**src/rtl/b20_filter_check.sv**
```systemverilog
// b20_filter_check
//   Forward Crypto1 filter evaluator and checker for 20-bit filter-input
//   candidates. Each accepted KEY20 (enumerator bit order) is bit-reversed
//   into k20, split into five nibbles, passed through fa/fb to form the 5-bit
//   Fc input, and then through Fc to give the filter bit and the rank of the
//   Fc input within its preimage list. Results are compared against the
//   expected (bit, IDX) and per-run statistics are kept.
//
// Ports
//   clk, reset        clock, synchronous active-high reset
//   start             1-cycle pulse: flush pipeline, clear stats, latch exp_bit
//   exp_bit           expected filter bit, sampled on start
//   key_valid/ready   input handshake for key20
//   key20             candidate, enumerator bit order
//   out_valid/ready   output handshake
//   out_bit           filter output bit
//   out_sel           Fc input {fa(n4),fb(n3),fa(n2),fa(n1),fb(n0)}
//   out_rank          rank of out_sel in the Fc preimage list for out_bit
//   out_key           key20 that produced this result
//   count             results consumed this run (never exceeds NUM_KEYS)
//   errors            mismatches this run, saturating
//   first_err_key     key20 of the first mismatch, 0 if none
//   err               sticky: errors != 0
//   done              sticky: count reached NUM_KEYS
module b20_filter_check #(
  parameter logic [3:0]  IDX      = 4'd0,
  parameter int unsigned NUM_KEYS = 32768
) (
  input  logic        clk,
  input  logic        reset,
  input  logic        start,
  input  logic        exp_bit,
  input  logic        key_valid,
  output logic        key_ready,
  input  logic [19:0] key20,
  output logic        out_valid,
  input  logic        out_ready,
  output logic        out_bit,
  output logic [4:0]  out_sel,
  output logic [3:0]  out_rank,
  output logic [19:0] out_key,
  output logic [15:0] count,
  output logic [15:0] errors,
  output logic [19:0] first_err_key,
  output logic        err,
  output logic        done
);

  localparam logic [15:0] FA_TBL     = 16'h9E98;
  localparam logic [15:0] FB_TBL     = 16'hB48E;
  localparam logic [31:0] FC_TBL     = 32'hEC57E80A;
  localparam logic [15:0] LAST_COUNT = 16'(NUM_KEYS - 1);

  typedef enum logic [1:0] {
    ST_IDLE,
    ST_RUN,
    ST_DONE
  } state_t;

  state_t      state;
  logic        exp_q;
  logic        s1_valid;
  logic [4:0]  s1_sel;
  logic [19:0] s1_key;

  logic [19:0] k20;
  logic [4:0]  sel_in;
  logic        s2_hold;
  logic        s1_hold;
  logic        accept;
  logic        take;
  logic        mismatch;

  // Rank of each Fc input among the inputs sharing its Fc output value.
  function automatic logic [3:0] rank_of(input logic [4:0] s);
    logic [3:0] r;
    case (s)
      5'd0:  r = 4'd0;   5'd1:  r = 4'd0;   5'd2:  r = 4'd1;   5'd3:  r = 4'd1;
      5'd4:  r = 4'd2;   5'd5:  r = 4'd3;   5'd6:  r = 4'd4;   5'd7:  r = 4'd5;
      5'd8:  r = 4'd6;   5'd9:  r = 4'd7;   5'd10: r = 4'd8;   5'd11: r = 4'd2;
      5'd12: r = 4'd9;   5'd13: r = 4'd3;   5'd14: r = 4'd4;   5'd15: r = 4'd5;
      5'd16: r = 4'd6;   5'd17: r = 4'd7;   5'd18: r = 4'd8;   5'd19: r = 4'd10;
      5'd20: r = 4'd9;   5'd21: r = 4'd11;  5'd22: r = 4'd10;  5'd23: r = 4'd12;
      5'd24: r = 4'd13;  5'd25: r = 4'd14;  5'd26: r = 4'd11;  5'd27: r = 4'd12;
      5'd28: r = 4'd15;  5'd29: r = 4'd13;  5'd30: r = 4'd14;  default: r = 4'd15;
    endcase
    return r;
  endfunction

  always_comb begin
    k20 = '0;
    for (int unsigned i = 0; i < 20; i++) begin
      k20[i] = key20[19 - i];
    end
  end

  always_comb begin
    sel_in = {FA_TBL[k20[19:16]], FB_TBL[k20[15:12]], FA_TBL[k20[11:8]],
              FA_TBL[k20[7:4]], FB_TBL[k20[3:0]]};
  end

  // S1 only stalls when it holds data that S2 cannot take; an empty S1 keeps
  // accepting keys even while S2 is stalled, so nothing is dropped.
  assign s2_hold   = out_valid & ~out_ready;
  assign s1_hold   = s1_valid & s2_hold;
  assign key_ready = (state == ST_RUN) & ~s1_hold;
  assign accept    = key_valid & key_ready;
  assign take      = out_valid & out_ready;
  assign mismatch  = (out_bit != exp_q) | (out_rank != IDX);

  always_ff @(posedge clk) begin
    if (reset) begin
      state         <= ST_IDLE;
      exp_q         <= 1'b0;
      s1_valid      <= 1'b0;
      s1_sel        <= '0;
      s1_key        <= '0;
      out_valid     <= 1'b0;
      out_bit       <= 1'b0;
      out_sel       <= '0;
      out_rank      <= '0;
      out_key       <= '0;
      count         <= '0;
      errors        <= '0;
      first_err_key <= '0;
      err           <= 1'b0;
      done          <= 1'b0;
    end else if (start) begin
      state         <= ST_RUN;
      exp_q         <= exp_bit;
      s1_valid      <= 1'b0;
      out_valid     <= 1'b0;
      count         <= '0;
      errors        <= '0;
      first_err_key <= '0;
      err           <= 1'b0;
      done          <= 1'b0;
    end else begin
      if (!s2_hold) begin
        out_valid <= s1_valid;
        if (s1_valid) begin
          out_sel  <= s1_sel;
          out_bit  <= FC_TBL[s1_sel];
          out_rank <= rank_of(s1_sel);
          out_key  <= s1_key;
        end
      end
      if (!s1_hold) begin
        s1_valid <= accept;
        if (accept) begin
          s1_sel <= sel_in;
          s1_key <= key20;
        end
      end
      // Results drained while in DONE are consumed but leave the stats alone.
      if (take && state == ST_RUN) begin
        count <= count + 16'd1;
        if (mismatch) begin
          if (errors != '1) begin
            errors <= errors + 16'd1;
          end
          if (errors == '0) begin
            first_err_key <= out_key;
          end
          err <= 1'b1;
        end
        if (count == LAST_COUNT) begin
          done  <= 1'b1;
          state <= ST_DONE;
        end
      end
    end
  end

endmodule

```
**config.mk**
```make
export PLATFORM = asap7
export DESIGN_NAME = b20_filter_check
export DESIGN_NICKNAME = d
export VERILOG_FILES = /design/src/rtl/b20_filter_check.sv
export SDC_FILE = /design/constraint.sdc
export NUM_CORES = 1
export LEC_CHECK = 0
export BUFFER_PORTS_ARGS = -buffer_cell BUFx2_ASAP7_75t_R
export CORE_UTILIZATION = 57
export CORNER = WC
export CTS_CLUSTER_SIZE = 20
export DETAILED_ROUTE_END_ITERATION = 10
export PLACE_DENSITY = 0.89
export RECOVER_POWER = 25
export SYNTH_ARGS = -nofsm -noshare
export SYNTH_HDL_FRONTEND = slang
export SYNTH_SLANG_ARGS = --single-unit
```
**constraint.sdc**
```tcl
# times in ps, capacitances in fF
create_clock -name clk -period 590 [get_ports clk]
set_input_delay 29.5 -clock clk [delete_from_list [all_inputs] [get_ports clk]]
set_output_delay 29.5 -clock clk [all_outputs]
set_load 1 [all_outputs]
```
==> key figures, run 1 <==
Logic synthesis
  • Seq cells post-synth: 113
  • YS warnings: 1
  • Mapped Area: 81.2 um2
  • Post-synth top area share: 40.6%
  • Avg Cell Area, Syn: 0.121 um2
  • Synth cell types: 27
  • Syn nets: 698
  • Post-synthesis sequential area ratio: 40.6%
  • Cell taking the most area after synthesis: DFFHQNx1
  • Post-Syn Instances: 672
  • Area contributors post-synth: DFFHQNx1 41%, OA211x2 13%, BUFx2 9.6%, NAND2x1 8.5%, INVx1 5.7%

Clock tree
  • Clock Latency Late Sink: 122 ps
  • Inserted Clock Buffers: 17
  • Clock slew at reported path FFs: 22 ps
  • Postcts setup bufs: 0
  • H-Tree Depth: 4
  • CTS-repair resized insts: 0
  • CTS sink cnt: 113
  • CTS tree: built
  • Clock root cell: BUFx4
  • Hold-fix buffers at CTS: 51
  • Clock buffer depth: 2

Critical path
  • Slowest stage cell, crit path: OR5x1
  • CP arrival: 618 ps
  • CP Cell Sequence: OR2x2, OR5x1, OR4x1, OR4x1, OA211x2
  • Critical path startpoint category: flip-flop
  • CP endpoint kind: flip-flop
  • CP required: 698 ps
  • WS Path Type: reg2reg
  • CP most frequent cell: OR4x1
  • Top delay family on crit path: simple AND/OR/NAND/NOR gates
  • CP peak stage delay: 120 ps
  • WP buf/inv: 0
  • Critical path peak fanout: 11

Drt
  • Routed via count: 5889
  • Drt pass-1 iters: 4
  • Via density: 6.99
  • DRT antenna net count: 0
  • Residual DRC count: 0
  • WL final: 1600 um
  • WL M3: 811 um
  • Wl on M2: 549 um
  • WL M4: 162 um
  • Per-cell routed wire length: 1.90 um
  • Drt initial violations: 179

Pwr
  • VDD IR max: 2410 uV
  • Overall power: 0.483 mW
  • Pwr Density: 5120 nW/um2
  • Leak pwr: 1370 nW

Floorplanning
  • DIE WIDTH: 13.9 um
  • Initial Util: 58.8%
  • I/O pin total: 112
  • Cell row count: 43
  • Die Ht: 13.9 um
  • Core ar.: 138 um2
  • Die area: 194 um2

Flow run
  • Max-cap violations: 0

Outcome
  • Failing checks: max-slew violations
  • Run status: complete, but fails checks

Cells and area
  • Share of layout cells above drive strength 1: 44.2%
  • Most frequent cells in the layout: 163 x BUFx2, 113 x DFFHQNx1, 105 x INVx1
  • Leading cell type in the layout, fill and taps excluded: BUFx2
  • FILL cells: 607
  • Antenna cells: 0
  • Fin nets: 770
  • Layout overhead on the synthesized area: 16.3%
  • Final Core Density: 68.5%

Timing
  • Final hold viol count: 0
  • Tcrit/Tclk final: 86.3%
  • Setup Skew: 7.82 ps
  • Relative slew slack: -36.7%
  • Unrepaired setup endpoints after global routing: false
  • Final min period: 509 ps
  • Setup TNS: 0 ps
  • Fin. max-slew vios: 56
  • Count of final setup violators: 0
  • Fmax: 1960 MHz
  • Worst setup margin: 80.9 ps
  • Worst Max-Slew Pin Slew: 438 ps

Global routing
  • Largest net degree at the start of global routing: 56
  • First-pass GRT wire length: 2590 um
  • GRT Util Overall: 10.2%
  • Vias in the first global route: 5530
  • Grt total ovfl: 0

Placement
  • PortBufs: 111
  • Placer congestion estimate: 0.547
  • DP HPWL: 1130 um
  • DP Worst Slack: 98.1 ps

Worst hold path
  • Hold WC Path Type: in2reg
[layout make-up]
class | instances | area (um2) | share of cell area, %
multi-input cells | 340 | 35.1 | 37.2
flip-flops and latches | 113 | 33.0 | 34.9
repair buffers | 166 | 12.2 | 13.0
well taps | 86 | 2.51 | 2.66
clock buffers | 24 | 6.20 | 6.56
clock inverters | 7 | 0.773 | 0.818
inverters | 106 | 4.65 | 4.93
[flip-flops by register name, summed over array words and instances, names as in the netlist]
name / count
out_rank: 4
out_key: 20
exp_q: 1
s1_sel: 5
errors: 16
err: 1
out_valid: 1
s1_valid: 1
s1_key: 20
count: 16
state: 2
first_err_key: 20
out_bit: 1
out_sel: 5
[per-layer routing]
metal / part of all wire (%) / GRT usage (%) / vias to the layer above
M1: - / - / 2309
M2: 34 / 21.4 / 3093
M3: 51 / 21.2 / 394
M4: 10 / 3.53 / 93
M5: 4.8 / 3.79 / 0
M6: 0 / 0 / 0
M7: 0 / 0 / -
[final timing paths]
path | start | cells after the start | slack [ps] | to
max | count[0]$_SDFFE_PP0P_ | 5 | 81 | state[0]$_SDFFE_PP0P_
min | start | 5 | 10 | errors[14]$_SDFFE_PP0P_
max reg2reg | count[0]$_SDFFE_PP0P_ | 5 | 81 | state[0]$_SDFFE_PP0P_
min reg2reg | err$_SDFFE_PP0P_ | 1 | 82 | err$_SDFFE_PP0P_
[worst register-to-register path: stages (launching register included)]
cell	delay [ps]
DFFHQNx1	92
OR2x2	43
OR5x1	120
OR4x1	114
OR4x1	70
OA211x2	58
[logic make-up (layout without fill, tap and decap cells)]
group	Yosys count	in the layout	share of synthesized area (%)
buffers and inverters	219	303	16.1
AND/OR/NAND/NOR	189	189	21.4
XOR/XNOR	15	15	2.96
AO/OA/AOI/OAI	136	136	19.0
flip-flops	113	113	40.6
[synthesized netlist by cell type, drive strengths merged]
master,instances
OR4,22
AO21,21
BUF,113
AND3,17
OR5,6
OR2,10
AOI21,2
AO221,4
AOI211,2
NAND2,79
OAI21,9
AND4,11
XNOR2,13
AND5,2
XOR2,2
NAND3,1
NOR2,15
DFFHQN,113
AND2,13
OA211,91
OR3,13
INV,106
OA21,7
[power by group]
group | switching [mW] | internal (mW) | leakage [nW]
registers | 0.00265 | 0.183 | 287
clock network | 0.0835 | 0.185 | 147
logic | 0.0129 | 0.0145 | 937
[stage by stage]
step,hold slack [ps],std cells,area (um2)
2_1_floorplan,57.9,672,81.2
6_report,9.78,842,94.4
3_5_place_dp,73.1,760,83.8
3_3_place_gp,72.1,760,83.8
4_1_cts,4.39,842,94.5
5_1_grt,5.22,842,94.4
Note: power is estimated with default switching activity, not from simulation.
==> run 2: changes to the inputs <==
PLACE_DENSITY = 0.87   (was 0.89)
==> run 2 against run 1 <==
Against the previous run:
- the flow still finishes with violations (max-slew violations)
- first-iteration DRC count grew 72%
- power shrank 8.7%
- via count decreased by 2.5%
- sequential power barely moved
- worst setup slack worse by 2.2 ps
- worst hold slack worse by 2.1 ps
- critical path depth is the same
- core utilization down 0.88 points
- clock skew rose by 0.57 ps
- flip-flop and latch count unchanged
- clock-buffer cell count increased by 3
- clock power fell by 16%
==> key figures, run 2 (synthesized netlist as in run 1, its figures left out) <==
Timing
  • Min Hold Slack: 7.66 ps (-2.12 ps)
  • Relative slew slack: -38.5% (-1.8 points)
  • Final hold viol count: 0 (unchanged)
  • Unrepaired setup endpoints after global routing: false
  • Worst Max-Slew Pin Slew: 443 ps (+5.66 ps)
  • Tcrit/Tclk final: 86.7% (+0.37 points)
  • Setup Skew: 8.39 ps (+0.567 ps)
  • Worst setup margin: 78.7 ps (-2.20 ps)
  • Fin. max-slew vios: 56 (unchanged)
  • Fmax: 1960 MHz (-0.43%)
  • Final min period: 511 ps (+2.20 ps)
  • Setup TNS: 0 ps (unchanged)
  • Count of final setup violators: 0 (unchanged)

Critical path
  • CP required: 698 ps (about the same)
  • Critical path peak fanout: 11 (unchanged)
  • R2R Path Start: count[0]$_SDFFE_PP0P_
  • Depth of the worst register-to-register path: 5 (unchanged)
  • CP Cell Sequence: OR2x2, OR5x1, OR4x1, OR4x1, OA211x2
  • CP peak stage delay: 119 ps (about the same)
  • Reg2reg end: state[0]$_SDFFE_PP0P_
  • R2r setup slk: 79 ps (-2 ps)
  • CP arrival: 619 ps (+2 ps)
  • Critical path startpoint category: flip-flop
  • Worst setup path end: state[0]$_SDFFE_PP0P_
  • Crit path from: count[0]$_SDFFE_PP0P_
  • WS Path Type: reg2reg
  • Slowest stage cell, crit path: OR5x1
  • CP most frequent cell: OR4x1
  • CP endpoint kind: flip-flop

Floorplanning
  • Core ar.: 138 um2 (unchanged)
  • Initial Util: 58.8% (unchanged)
  • Cell row count: 43 (unchanged)
  • Die Ht: 13.9 um (unchanged)
  • Die area: 194 um2 (unchanged)
  • DIE WIDTH: 13.9 um (unchanged)
  • I/O pin total: 112 (unchanged)

Cells and area
  • Antenna cells: 0 (unchanged)
  • Layout overhead on the synthesized area: 14.8%
  • Fin nets: 770 (unchanged)
  • Leading cell type in the layout, fill and taps excluded: BUFx2
  • FF/Latch Area: 33.0 um2 (unchanged)
  • FILL cells: 622 (+2.5%)
  • Largest registers: first_err_key x20, out_key x20, s1_key x20
  • Footprint of the multi-input gates: 35.1 um2 (unchanged)
  • Final Core Density: 67.6% (-0.88 points)
  • Share of layout cells above drive strength 1: 44.2% (unchanged)
  • Most frequent cells in the layout: 163 x BUFx2, 113 x DFFHQNx1, 105 x INVx1

Outcome
  • Failing checks: max-slew violations
  • Run status: complete, but fails checks

Pwr
  • Leak pwr: 1340 nW (-2.2%)
  • Flop pwr share: 42.2% (+3.7 points)
  • Pwr Density: 4730 nW/um2 (-7.5%)
  • Logic pwr share: 6.4% (+0.5 points)
  • Psw: 0.0891 mW (-10%)
  • Sw Share: 20.2% (-0.31 points)
  • Pint: 0.351 mW (-8.4%)
  • VDD IR max: 2410 uV (about the same)
  • Clk pwr share: 51.4% (-4.2 points)

Clock tree
  • Hold-fix buffers at CTS: 51 (unchanged)
  • CTS-repair resized insts: 0 (unchanged)
  • Clock buffer depth: 2 (unchanged)
  • CTS sink cnt: 113 (unchanged)
  • Clock slew at reported path FFs: 21 ps (about the same)
  • H-Tree Depth: 4 (unchanged)
  • Postcts setup bufs: 0 (unchanged)
  • Inserted Clock Buffers: 17 (unchanged)
  • Clock Latency Late Sink: 122 ps (about the same)
  • CTS tree: built
  • Clock root cell: BUFx4

Global routing
  • First-pass GRT wire length: 2520 um (-3.0%)
  • GRT M3 Usage: 19.9% (-1.3 points)
  • M2 GRT Util: 21.2% (-0.27 points)
  • GR Util M4: 3.34% (-0.18 points)
  • GRT Max-Usage Layer: M2
  • Largest net degree at the start of global routing: 56 (unchanged)
  • GRT Util Overall: 9.95% (-0.30 points)
  • Grt total ovfl: 0 (unchanged)
  • Vias in the first global route: 5383 (-2.7%)

Drt
  • Drt pass-1 iters: 3 (-1)
  • Residual DRC count: 0 (unchanged)
  • Via density: 6.82 (-2.5%)
  • Drt initial violations: 307 (+72%)
  • DRT antenna net count: 0 (unchanged)
  • Routed via count: 5740 (-2.5%)
  • Per-cell routed wire length: 1.85 um (-2.6%)
  • WL final: 1560 um (-2.6%)

Placement
  • DP Worst Slack: 97.6 ps (-0.532 ps)
  • Placer congestion estimate: 0.542 (-0.95%)
  • PortBufs: 111 (unchanged)
  • DP HPWL: 1110 um (-2.0%)

Flow run
  • Max-cap violations: 0 (unchanged)

Worst hold path
  • Hold WC Path Type: in2reg
[run 2: routing by layer]
| layer | up-vias | wire length [um] |
|---|---|---|
| M4 | 91 | 142 |
| M2 | 2997 | 567 |
| M6 | 0 | 0 |
| M7 | - | 0 |
| M5 | 0 | 81 |
| M1 | 2309 | - |
| M3 | 343 | 767 |
[run 2: power by group through the flow]
| stage | sequential [mW] | combinational [mW] | clock, mW |
|---|---|---|---|
| after floorplan | 0.191 | 0.0218 | 0 |
| after global placement | 0.192 | 0.0233 | 0 |
| after detailed placement | 0.192 | 0.0237 | 0 |
| after CTS | 0.186 | 0.0281 | 0.228 |
| after global routing | 0.186 | 0.0297 | 0.235 |
| final | 0.186 | 0.0284 | 0.227 |
[run 2: metrics by stage]
stage	cells	power, mW	cell area [um2]
5_1_grt	842	0.450	93.2
2_1_floorplan	672	0.213	81.2
3_5_place_dp	760	0.215	83.7
4_1_cts	842	0.442	93.2
6_report	842	0.441	93.2
3_3_place_gp	760	0.215	83.7
[run 2: worst min-delay path by stage]
stage | start | end | slack (ps) | cells past startpoint
global route | start | state[0]$_SDFFE_PP0P_ | 1 | 3
detailed placement | reset | out_bit$_SDFFE_PP0P_ | 73 | 2
CTS | start | state[0]$_SDFFE_PP0P_ | 2 | 3
global placement | reset | out_bit$_SDFFE_PP0P_ | 73 | 2
floorplan | out_ready | out_valid$_SDFFE_PP0N_ | 58 | 2
finish | start | state[0]$_SDFFE_PP0P_ | 8 | 3
[run 2: layout make-up]
| type | instances | share of cell area (%) |
|---|---|---|
| clock inverters | 4 | 0.344 |
| flip-flops and latches | 113 | 35.4 |
| multi-input cells | 340 | 37.7 |
| repair buffers | 166 | 13.1 |
| inverters | 106 | 4.99 |
| clock buffers | 27 | 5.88 |
| well taps | 86 | 2.69 |
[run 2: critical path, delay by kind of cell (launching register included)]
kind / cells / cell delay, ps
and+or+nand+nor: 4 / 346
AOI/OAI and AO/OA: 1 / 60
DFF: 1 / 90
==> run 3: changes to the inputs <==
--- a/config.mk
+++ b/config.mk
@@ -7,9 +7,10 @@
 export LEC_CHECK = 0
 export BUFFER_PORTS_ARGS = -buffer_cell BUFx2_ASAP7_75t_R
-export CORE_UTILIZATION = 57
+export CORE_MARGIN = 0.5
+export CORE_UTILIZATION = 45
 export CORNER = WC
 export CTS_CLUSTER_SIZE = 20
 export DETAILED_ROUTE_END_ITERATION = 10
-export PLACE_DENSITY = 0.87
+export PLACE_DENSITY = 0.73
 export RECOVER_POWER = 25
 export SYNTH_ARGS = -nofsm -noshare
==> constraint.sdc (replaced) <==
# times in ps, capacitances in fF
create_clock -name clk -period 590 [get_ports clk]
set_input_delay 29.5 -clock clk [delete_from_list [all_inputs] [get_ports clk]]
set_output_delay 29.5 -clock clk [all_outputs]
set_load 5 [all_outputs]
==> run 3 against run 2 <==
Against the previous run:
- the run still ends with max-slew violations unresolved
- worst hold slack better by 3.0 ps
- maximum frequency up 9.1%
- worst setup slack better by 43 ps
- die area up 7.3%
- critical endpoint is now s1_sel[3]$_SDFFE_PP0P_
==> key figures, run 3 (synthesized netlist as in run 1, its figures left out) <==
Cells and area
  • Most frequent cells in the layout: 165 x BUFx2, 113 x DFFHQNx1, 105 x INVx1
  • Leading cell type in the layout, fill and taps excluded: BUFx2
  • Footprint of the multi-input gates: 35.1 um2 (unchanged)
  • Share of layout cells above drive strength 1: 44.4% (+0.22 points)
  • Antenna cells: 0 (unchanged)
  • Largest registers: first_err_key x20, out_key x20, s1_key x20
  • Post-Layout Cell Count: 857 (+1.8%)
  • Layout overhead on the synthesized area: 16.7%
  • FILL cells: 902 (+45%)
  • FF/Latch Area: 33.0 um2 (unchanged)
  • Fin nets: 772 (+0.26%)

Worst hold path
  • Hold WC Path Type: in2reg
  • WHS Path Cells: 4 (+1)

Flow run
  • Max-cap violations: 0 (unchanged)

Drt
  • Drt initial violations: 214 (-30%)
  • WL M3: 730 um (-4.8%)
  • DRT antenna net count: 0 (unchanged)
  • Via density: 6.67 (-2.2%)
  • WL final: 1490 um (-4.3%)
  • Per-cell routed wire length: 1.74 um (-6.0%)
  • WL M4: 129 um (-9.2%)
  • Wl on M2: 575 um (+1.4%)
  • Max layer used: M5
  • Drt pass-1 iters: 4 (+1)
  • Routed via count: 5716 (-0.42%)
  • Residual DRC count: 0 (unchanged)

Placement
  • Placer congestion estimate: 0.587 (+8.2%)
  • DP Worst Slack: 133 ps (+35.7 ps)
  • PortBufs: 111 (unchanged)
  • Placed cells: 773 (+1.7%)
  • DP HPWL: 1080 um (-2.6%)

Critical path
  • CP Cell Sequence: OR3x1, AND4x1, NAND2x1, BUFx3, OR4x1, AND3x1
  • CP Depth: 6 (+1)
  • Critical path peak fanout: 45 (+34)
  • WP buf/inv: 1 (+1)
  • Depth of the worst register-to-register path: 6 (+1)
  • CP required: 687 ps (-11 ps)
  • CP endpoint kind: flip-flop
  • CP arrival: 566 ps (-54 ps)
  • Top delay family on crit path: simple AND/OR/NAND/NOR gates
  • Critical path startpoint category: flip-flop
  • CP peak stage delay: 104 ps (-16 ps)
  • WS Path Type: reg2reg
  • Slowest stage cell, crit path: DFFHQNx1

Global routing
  • Grt total ovfl: 0 (unchanged)
  • Largest net degree at the start of global routing: 56 (unchanged)
  • GRT Util Overall: 8.77% (-1.2 points)
  • Vias in the first global route: 5283 (-1.9%)
  • First-pass GRT wire length: 2380 um (-5.2%)

Floorplanning
  • Cell row count: 49 (+14%)
  • Die Ht: 14.4 um (+3.6%)
  • Initial Util: 46.0% (-13 points)
  • I/O pin total: 112 (unchanged)
  • Die area: 208 um2 (+7.3%)
  • DIE WIDTH: 14.4 um (+3.6%)
  • Core ar.: 176 um2 (+28%)

Outcome
  • Run status: complete, but fails checks
  • Failing checks: max-slew violations

Pwr
  • Pwr Density: 5050 nW/um2 (+6.7%)
  • Leak pwr: 1370 nW (+1.9%)
  • VDD IR max: 2100 uV (-13%)

Timing
  • Fin. max-slew vios: 56 (unchanged)
  • Fmax: 2130 MHz (+9.1%)
  • Worst setup margin: 121 ps (+42.5 ps)
  • Count of final setup violators: 0 (unchanged)
  • Relative slew slack: -38.2% (+0.30 points)
  • Min Hold Slack: 10.7 ps (+3.00 ps)
  • Final hold viol count: 0 (unchanged)
  • Setup TNS: 0 ps (unchanged)
  • Final min period: 469 ps (-42.5 ps)
  • Unrepaired setup endpoints after global routing: false
  • Worst Max-Slew Pin Slew: 442 ps (-0.973 ps)
  • Setup Skew: 10.3 ps (+1.94 ps)
  • Tcrit/Tclk final: 79.5% (-7.2 points)

Clock tree
  • CTS tree: built
  • Inserted Clock Buffers: 17 (unchanged)
  • CTS-repair resized insts: 0 (unchanged)
  • Clock buffer depth: 2 (unchanged)
  • Hold-fix buffers at CTS: 51 (unchanged)
  • CTS sink cnt: 113 (unchanged)
  • Postcts setup bufs: 0 (unchanged)
  • H-Tree Depth: 4 (unchanged)
  • Clock root cell: BUFx4
  • Clock Latency Late Sink: 123 ps (about the same)
  • Clock slew at reported path FFs: 21 ps (about the same)
[run 3: cell count changes in the layout (fill, tap and decap cells not counted), sizes merged]
| cell | change |
|---|---|
| INV | +1 |
| BUF | +2 |
[run 3: layout make-up]
type / count / area share [%]
clock inverters: 5 / 0.477
repair buffers: 168 / 13.0
inverters: 106 / 4.91
well taps: 98 / 3.02
clock buffers: 27 / 6.71
flip-flops and latches: 113 / 34.8
multi-input cells: 340 / 37.1
[run 3: path summary, 6_finish.rpt]
path	startpoint	end	slack, ps
worst max-delay path	out_valid$_SDFFE_PP0N_	s1_sel[3]$_SDFFE_PP0P_	121
worst min-delay path	key20[8]	s1_key[8]$_SDFFE_PP0P_	11
worst max register to register	out_valid$_SDFFE_PP0N_	s1_sel[3]$_SDFFE_PP0P_	121
worst min register to register	err$_SDFFE_PP0P_	err$_SDFFE_PP0P_	82
[run 3: worst min-delay path: cells and delay by family]
kind	cells	cell delay (ps)
AOI/OAI and AO/OA	1	46
buffers and inverters	3	77
[run 3: layer usage]
layer | GRT usage [%] | vias up
M1 | - | 2314
M2 | 19.8 | 2985
M3 | 17.0 | 330
M4 | 2.80 | 87
M5 | 3.38 | 0
M6 | 0 | 0
M7 | 0 | -
[run 3: metrics by stage]
step	power, mW	utilization, %	area (um2)
final	0.478	53.7	94.7
after CTS	0.480	53.6	94.6
after global placement	0.217	47.7	84.1
after detailed placement	0.217	47.7	84.1
after floorplan	0.214	-	81.2
after global routing	0.488	53.7	94.7
[run 3: power breakdown]
part	internal, mW	total, mW	switching (mW)
clock network	0.184	0.262	0.0785
registers	0.183	0.186	0.00264
logic	0.0147	0.0297	0.0141
